`config.mk`:
```
export PLATFORM = ihp-sg13g2
export DESIGN_NAME = seg7_scan
export DESIGN_NICKNAME = d
export VERILOG_FILES = /design/src/rtl/seg7_scan.sv
export SDC_FILE = /design/constraint.sdc
export NUM_CORES = 1
export LEC_CHECK = 0
export BUFFER_PORTS_ARGS = -buffer_cell sg13g2_buf_2
export CAP_MARGIN = 5
export CORE_MARGIN = 20
export CORE_UTILIZATION = 46
export DETAILED_ROUTE_END_ITERATION = 6
export PLACE_DENSITY = 0.68
export SETUP_SLACK_MARGIN = 0.15
export SKIP_LAST_GASP = 1
export SYNTH_ARGS = -nofsm -noshare
export SYNTH_HDL_FRONTEND = slang
export SYNTH_SLANG_ARGS = --single-unit
```
`constraint.sdc`:
```
create_clock -name clk_100MHz -period 2.2 [get_ports clk_100MHz]
set_input_delay 0.22 -clock clk_100MHz [delete_from_list [all_inputs] [get_ports clk_100MHz]]
set_output_delay 0.22 -clock clk_100MHz [all_outputs]
set_load 0.1 [all_outputs]
```
`src/rtl/seg7_scan.sv`:
```
// Eight-digit multiplexed seven-segment scanner with frame-synchronous display update.
// Define SEG7_LEADING_ZERO_BLANK_EN to blank digits above the most significant non-zero nibble.
module seg7_scan #(
  parameter int unsigned DIGIT_CYCLES = 100000,
  parameter int unsigned GUARD_CYCLES = 1000
) (
  input  logic        clk_100MHz,
  input  logic        rst,
  input  logic [31:0] data,
  input  logic        load,
  input  logic [7:0]  dp_mask,
  output logic [7:0]  an,
  output logic [7:0]  seg,
  output logic        frame_done
);

  localparam int unsigned CW = (DIGIT_CYCLES > 1) ? $clog2(DIGIT_CYCLES) : 1;
  localparam logic [CW-1:0] LAST  = CW'(DIGIT_CYCLES - 1);
  localparam logic [CW-1:0] GUARD = CW'(GUARD_CYCLES);

  logic [CW-1:0] cnt;
  logic [2:0]    idx;
  logic [31:0]   shadow;
  logic [31:0]   pend_data;
  logic          pend;

  logic          slot_end;
  logic          boundary;
  logic [3:0]    nib;
  logic          blank;
  logic [7:0]    an_next;
  logic [7:0]    seg_next;

  function automatic logic [6:0] hex7(input logic [3:0] n);
    case (n)
      4'h0: hex7 = 7'h40;
      4'h1: hex7 = 7'h79;
      4'h2: hex7 = 7'h24;
      4'h3: hex7 = 7'h30;
      4'h4: hex7 = 7'h19;
      4'h5: hex7 = 7'h12;
      4'h6: hex7 = 7'h02;
      4'h7: hex7 = 7'h78;
      4'h8: hex7 = 7'h00;
      4'h9: hex7 = 7'h10;
      4'hA: hex7 = 7'h08;
      4'hB: hex7 = 7'h03;
      4'hC: hex7 = 7'h46;
      4'hD: hex7 = 7'h21;
      4'hE: hex7 = 7'h06;
      default: hex7 = 7'h0E;
    endcase
  endfunction

  assign slot_end = (cnt == LAST);
  assign boundary = slot_end && (idx == 3'd7);
  assign nib      = shadow[{idx, 2'b00} +: 4];

`ifdef SEG7_LEADING_ZERO_BLANK_EN
  logic [2:0] msd;

  always_comb begin
    msd = '0;
    for (int unsigned k = 1; k < 8; k++) begin
      if (shadow[4*k +: 4] != 4'h0) msd = 3'(k);
    end
  end

  assign blank = (idx > msd);
`else
  assign blank = 1'b0;
`endif

  always_comb begin
    an_next  = (cnt < GUARD) ? '1 : ~(8'h01 << idx);
    seg_next = {~dp_mask[idx], blank ? 7'h7F : hex7(nib)};
  end

  always_ff @(posedge clk_100MHz or negedge rst) begin
    if (!rst) begin
      cnt        <= '0;
      idx        <= '0;
      shadow     <= '0;
      pend_data  <= '0;
      pend       <= 1'b0;
      an         <= '1;
      seg        <= '1;
      frame_done <= 1'b0;
    end else begin
      cnt <= slot_end ? '0 : cnt + CW'(1);
      if (slot_end) idx <= idx + 3'd1;

      if (load) pend_data <= data;
      // A load on the boundary cycle bypasses pending and commits directly.
      if (boundary) begin
        if (load)      shadow <= data;
        else if (pend) shadow <= pend_data;
        pend <= 1'b0;
      end else if (load) begin
        pend <= 1'b1;
      end

      an         <= an_next;
      seg        <= seg_next;
      frame_done <= boundary;
    end
  end

endmodule

```
==> flow_metrics.py, run 1 <==
metrics = {
    "cells_and_area": {
        "diodes": 0,
        "nets": 466,
        "num-fill-cells": 885,
        "final_common_cell": "dfrbpq_1",
        "multi_input_area_um2": 2680,
        "syn_to_final_growth_pct": 12.3,
        "final_cell_mix": "102 x dfrbpq_1, 69 x mux2_1, 62 x buf_2",
        "layout.area.seq_um2": 5000,
        "fin_area_um2": 9060,
        "layout-drive-gt1-share": 0.197,
    },
    "synth": {
        "ys_seq_elements": 102,
        "synth_cell_types": 30,
        "synth_cells": 326,
        "synth_area_leaders": "dfrbpq_1 62%, mux2_1 16%, mux4_1 3.8%",
        "synth.cell_area_um2": 8070,
        "synth_top_area_share": 0.620,
        "syn-mean-instance-area_um2": 24.7,
        "yosysSeqAreaShare": 0.620,
        "syn_nets": 369,
        "ys_warn_count": 2,
        "yosysTopAreaCell": "dfrbpq_1",
    },
    "grt": {
        "grt_pass1_vias": 2906,
        "track_usage": 0.0555,
        "grt.overflow.total": 0,
        "grt_max_degree": 17,
        "antenna_found_initial": 0,
        "grt_pass1_wl_um": 18300,
    },
    "detailed_routing": {
        "ant_nets": 0,
        "via_per_inst": 6.02,
        "drt_wl_total_um": 11700,
        "dr.pass1.iters": 4,
        "vias": 2596,
        "drtIter0Drc": 88,
        "post_drt_wl_per_cell_um": 27.0,
        "drc": 0,
    },
    "timing": {
        "setup_tns_ns": 0,
        "fin_worst_hold_slack_ns": 0.0946,
        "setup_viol": 0,
        "fmax_ghz": 0.549,
        "period_share": 0.827,
        "worstMarginPinSlew_ns": 0.373,
        "drv_fanout": 1,
        "maxSlewViolCount": 0,
        "period_needed_ns": 1.82,
        "finalClockSkew_ns": 0.00349,
        "max_slew_margin": 0.851,
        "hold_viol": 0,
        "rsz0062_at_grt": "false",
    },
    "critical_path": {
        "crit_path_max_fanout": 8,
        "path_class": "register to register",
        "cp.required_ns": 2.42,
        "endpoint_kind": "register",
        "regToRegSetupSlack_ns": 0.38,
        "arrival_ns": 2.04,
        "worstSetupStartpointType": "register",
    },
    "status": {
        "violations": "max-fanout violations",
        "status": "finished, violations left",
    },
    "place": {
        "numPortBuffers": 59,
        "gp_congestion": 0.493,
        "placedInstanceArea_um2": 8610,
        "dp_hpwl_um": 8930,
    },
    "cts": {
        "cts.clk_slew.worst_paths_ns": 0.04,
        "cts_tree": "done",
        "cts-hold-fix-buffers": 0,
        "ctsResizeCount": 0,
        "cts_inserted_buffers": 17,
        "insertion_delay_ns": 0.34,
        "cts_max_level": 4,
        "cts_setup_buffers": 0,
        "clockBufferDepth": 2,
        "cts_num_sinks": 102,
        "cts_root_buffer": "buf_4",
    },
    "power": {
        "vdd_drop_max_mv": 3.08,
        "cellPowerDensity_nw_per_um2": 404,
        "p_leak_uw": 0.552,
    },
    "die": {
        "floorplan.initialDensity": 0.475,
        "die_width_um": 172,
        "core_area_um2": 17000,
        "nWellTaps": 0,
        "core.rowCount": 34,
        "dieArea_um2": 29700,
        "io_pins": 60,
        "die_height_um": 172,
    },
    "flow_run": {
        "drv_cap": 0,
    },
    "hold_path": {
        "min_path_type": "primary input to register",
    },
}
==> report_power, final <==
| group | total [uW] | switching, uW | internal [uW] |
|---|---|---|---|
| Sequential | 2540 | 8.63 | 2530 |
| Clock | 1000 | 439 | 562 |
| Combinational | 123 | 62.3 | 60.9 |
| Total | 3660 | 510 | 3150 |
==> metal layers <==
metal	up-vias	routed length (um)	GRT usage
Metal2	1159	6130	0.131
Metal4	0	47	0
Metal3	15	5480	0.0949
Metal1	1422	-	-
Metal5	-	0	0
==> sequential cells by signal, indices dropped and copies added, names as in the netlist <==
register    flops
an              8
cnt            17
frame_done      1
idx             3
pend            1
pend_data      32
seg             8
shadow         32
==> metrics by stage <==
step	cells	util	total power [uW]	setup WS, ns
final	431	0.534	3660	0.380
after global routing	431	0.534	3760	0.228
after CTS	431	0.534	3690	0.374
after detailed placement	404	0.507	2690	0.402
after global placement	404	0.507	2690	0.434
after floorplan	326	-	2620	0.704
==> cell families after synthesis <==
family                    synth area share
DFF                                  0.620
muxes                                0.198
and+or+nand+nor                     0.0776
buffers and inverters               0.0479
xor gates and xnor gates            0.0360
AOI/OAI and AO/OA                   0.0209
==> critical path, stage by stage (launching register included) <==
cell and delay [ns]:
dfrbpq_1 0.23, and4_2 0.22, nand3_1 0.16, nor3_2 0.22, and4_2 0.25, nand2b_2 0.15, buf_1 0.17, buf_1 0.15
mux2_1 0.15
==> path summary, 6_finish.rpt <==
path                             startpoint                   endpoint  depth (start not counted)
max                        cnt[0]$_DFF_PN0_      shadow[4]$_DFFE_PN0P_                          8
min                                data[12]  pend_data[12]$_DFFE_PN0P_                          2
max reg2reg                cnt[0]$_DFF_PN0_      shadow[4]$_DFFE_PN0P_                          8
min reg2reg                cnt[3]$_DFF_PN0_           cnt[3]$_DFF_PN0_                          1
max in group asynchronous               rst           cnt[0]$_DFF_PN0_                          4
min in group asynchronous               rst     shadow[11]$_DFFE_PN0P_                          2
==> cell type report <==
cell class	count	area share
sequential	102	0.552
multi-input combinational	183	0.296
timing repair buffer	94	0.0878
clock buffer	17	0.0433
inverter	25	0.0150
clock inverter	10	0.00601
==> synth_stat cells <==
cell type	n
xor2_1	6
nor3_1	5
nand2b_2	1
xnor2_1	14
nand4_1	5
buf_8	1
and3_1	4
mux2_1	69
nand3b_1	2
and4_2	2
a221oi_1	2
a21o_1	1
nand2_1	10
a22oi_1	5
nand3_1	6
a21oi_1	2
mux2_2	2
nor2_1	20
buf_1	10
nand2b_1	5
dfrbpq_1	102
buf_2	2
buf_16	3
nor3_2	1
and2_1	2
mux4_1	8
nor4_1	3
or2_1	2
o21ai_1	6
inv_1	25
Note: power is estimated with default switching activity, not from simulation.
==> inputs of run 2 (changes only) <==
==> constraint.sdc (replaced) <==
create_clock -name clk_100MHz -period 1.74 [get_ports clk_100MHz]
set_input_delay 0.174 -clock clk_100MHz [delete_from_list [all_inputs] [get_ports clk_100MHz]]
set_output_delay 0.174 -clock clk_100MHz [all_outputs]
set_load 0.1 [all_outputs]
==> run 2 against run 1 <==
Effect of this change: the flow still finishes with violations (max-fanout violations); critical endpoint is now shadow[5]$_DFFE_PN0P_; die area did not move; via count rose by 4.0%; wire length rose by 2.6%; hold slack got worse by 0.052 ns; utilization rose by 0.40 points; final cell count rose by 0.70%; cell area rose by 0.74%; global-route usage rose by 0.26 points.
==> flow_metrics.py, run 2 (same netlist as run 1, synthesis figures left out) <==
metrics = {
    "cells_and_area": {
        "utilization": 0.538,
        "layout.area.seq_um2": 5000,
        "syn_to_final_growth_pct": 13.1,
        "final_cell_mix": "101 x dfrbpq_1, 69 x mux2_1, 64 x buf_2",
        "multi_input_area_um2": 2680,
        "diodes": 0,
        "nets": 469,
        "layout-drive-gt1-share": 0.210,
        "reg_top3": "pend_data x32, shadow x32, cnt x17",
        "fin_area_um2": 9120,
        "final_common_cell": "dfrbpq_1",
        "num-fill-cells": 894,
    },
    "die": {
        "core.rowCount": 34,
        "nWellTaps": 0,
        "dieArea_um2": 29700,
        "die_width_um": 172,
        "core_area_um2": 17000,
        "floorplan.initialDensity": 0.475,
        "die_height_um": 172,
        "io_pins": 60,
    },
    "timing": {
        "finalClockSkew_ns": 0.00771,
        "fmax_ghz": 0.659,
        "maxSlewViolCount": 0,
        "setup_tns_ns": 0,
        "setup_viol": 0,
        "worstMarginPinSlew_ns": 0.225,
        "rsz0062_at_grt": "true",
        "period_share": 0.873,
        "period_needed_ns": 1.52,
        "drv_fanout": 1,
        "max_slew_margin": 0.910,
        "hold_viol": 0,
    },
    "detailed_routing": {
        "drtIter0Drc": 102,
        "ant_nets": 0,
        "post_drt_wl_per_cell_um": 27.6,
        "via_per_inst": 6.22,
        "dr.pass1.iters": 4,
        "drc": 0,
        "vias": 2699,
        "drt_wl_total_um": 12000,
    },
    "power": {
        "cellPowerDensity_nw_per_um2": 507,
        "switching_share": 0.138,
        "p_leak_uw": 0.547,
        "clockPowerShare": 0.272,
        "internal-power_uw": 3990,
        "sequentialPowerShare": 0.694,
        "power_uw": 4620,
        "p_switching_uw": 637,
        "vdd_drop_max_mv": 4.95,
        "combPwrFrac": 0.034,
    },
    "cts": {
        "clockBufferDepth": 2,
        "cts_root_buffer": "buf_4",
        "cts.clk_slew.worst_paths_ns": 0.04,
        "cts_max_level": 4,
        "cts-hold-fix-buffers": 0,
        "cts_num_sinks": 102,
        "insertion_delay_ns": 0.34,
        "cts_inserted_buffers": 17,
        "cts_tree": "done",
    },
    "status": {
        "status": "finished, violations left",
        "violations": "max-fanout violations",
    },
    "grt": {
        "grt_pass1_vias": 2995,
        "grt_max_degree": 17,
        "grt_pass1_wl_um": 19000,
        "grt.overflow.total": 0,
        "track_usage": 0.0581,
        "antenna_found_initial": 0,
    },
    "place": {
        "gp_congestion": 0.500,
        "numPortBuffers": 59,
        "placedInstanceArea_um2": 8650,
        "dp_hpwl_um": 9190,
    },
    "critical_path": {
        "cp.required_ns": 1.96,
        "endpoint_kind": "register",
        "path_class": "register to register",
        "worstSetupStartpointType": "register",
        "crit_path_max_fanout": 8,
        "arrival_ns": 1.74,
    },
    "hold_path": {
        "min_path_type": "primary input to register",
    },
    "flow_run": {
        "drv_cap": 0,
    },
}
run 2: changes by cell type in the layout (fill, tap and decap cells not counted), sizes merged:
cell,before,now
buf,111,114
run 2: worst paths after layout:
kind / startpoint / to / slack [ns] / depth (start not counted)
hold / removal: data[16] / pend_data[16]$_DFFE_PN0P_ / 0.04 / 2
setup reg to reg: cnt[0]$_DFF_PN0_ / shadow[5]$_DFFE_PN0P_ / 0.22 / 7
hold reg to reg: cnt[6]$_DFF_PN0_ / cnt[6]$_DFF_PN0_ / 0.30 / 1
setup / recovery: cnt[0]$_DFF_PN0_ / shadow[5]$_DFFE_PN0P_ / 0.22 / 7
max in group asynchronous: rst / cnt[0]$_DFF_PN0_ / 1.13 / 3
min in group asynchronous: rst / shadow[11]$_DFFE_PN0P_ / 0.09 / 1
run 2: metal layers:
metal	wire length (um)	vias to the layer above	track usage	share of wire
Metal1	-	1428	-	-
Metal2	6130	1252	0.136	0.51
Metal3	5760	19	0.100	0.48
Metal4	67	0	0	0.0056
Metal5	0	-	0	0
run 2: worst max-delay path: stages (launching register included):
cell and delay, ns:
dfrbpq_1 0.24, and4_2 0.23, nand3_1 0.14, nor3_2 0.15, and4_2 0.23, nand2b_2 0.10, buf_2 0.17, mux2_1 0.15
run 2: final cells by class:
cell class	count	share of cell area
Clock buffer	17	0.0430
Clock inverter	10	0.00597
Sequential cell	102	0.548
Multi-Input combinational cell	183	0.294
Timing Repair Buffer	97	0.0943
Inverter	25	0.0149
run 2: repair_timing:
action                                  CTS  global route
pin swaps                                 0             1
setup buffers                             2             1
gates resized for setup                   0             2
endpoints found under the setup margin   17            24
run 2: power by group through the flow:
stage          Sequential, uW  Combinational (uW)  Clock, uW
2_1_floorplan            3240                69.8          0
3_5_place_dp             3240                 159          0
5_1_grt                  3210                 173       1380
4_1_cts                  3210                 161       1290
6_report                 3210                 156       1260
3_3_place_gp             3240                 157          0
run 2: stage by stage:
stage / hold WS, ns / setup WS [ns] / instances
3_3_place_gp: 0.283 / 0.187 / 404
5_1_grt: 0.00403 / 0.131 / 434
6_report: 0.0423 / 0.221 / 434
2_1_floorplan: 0.268 / 0.244 / 326
4_1_cts: 0.0272 / 0.182 / 433
3_5_place_dp: 0.287 / 0.132 / 404
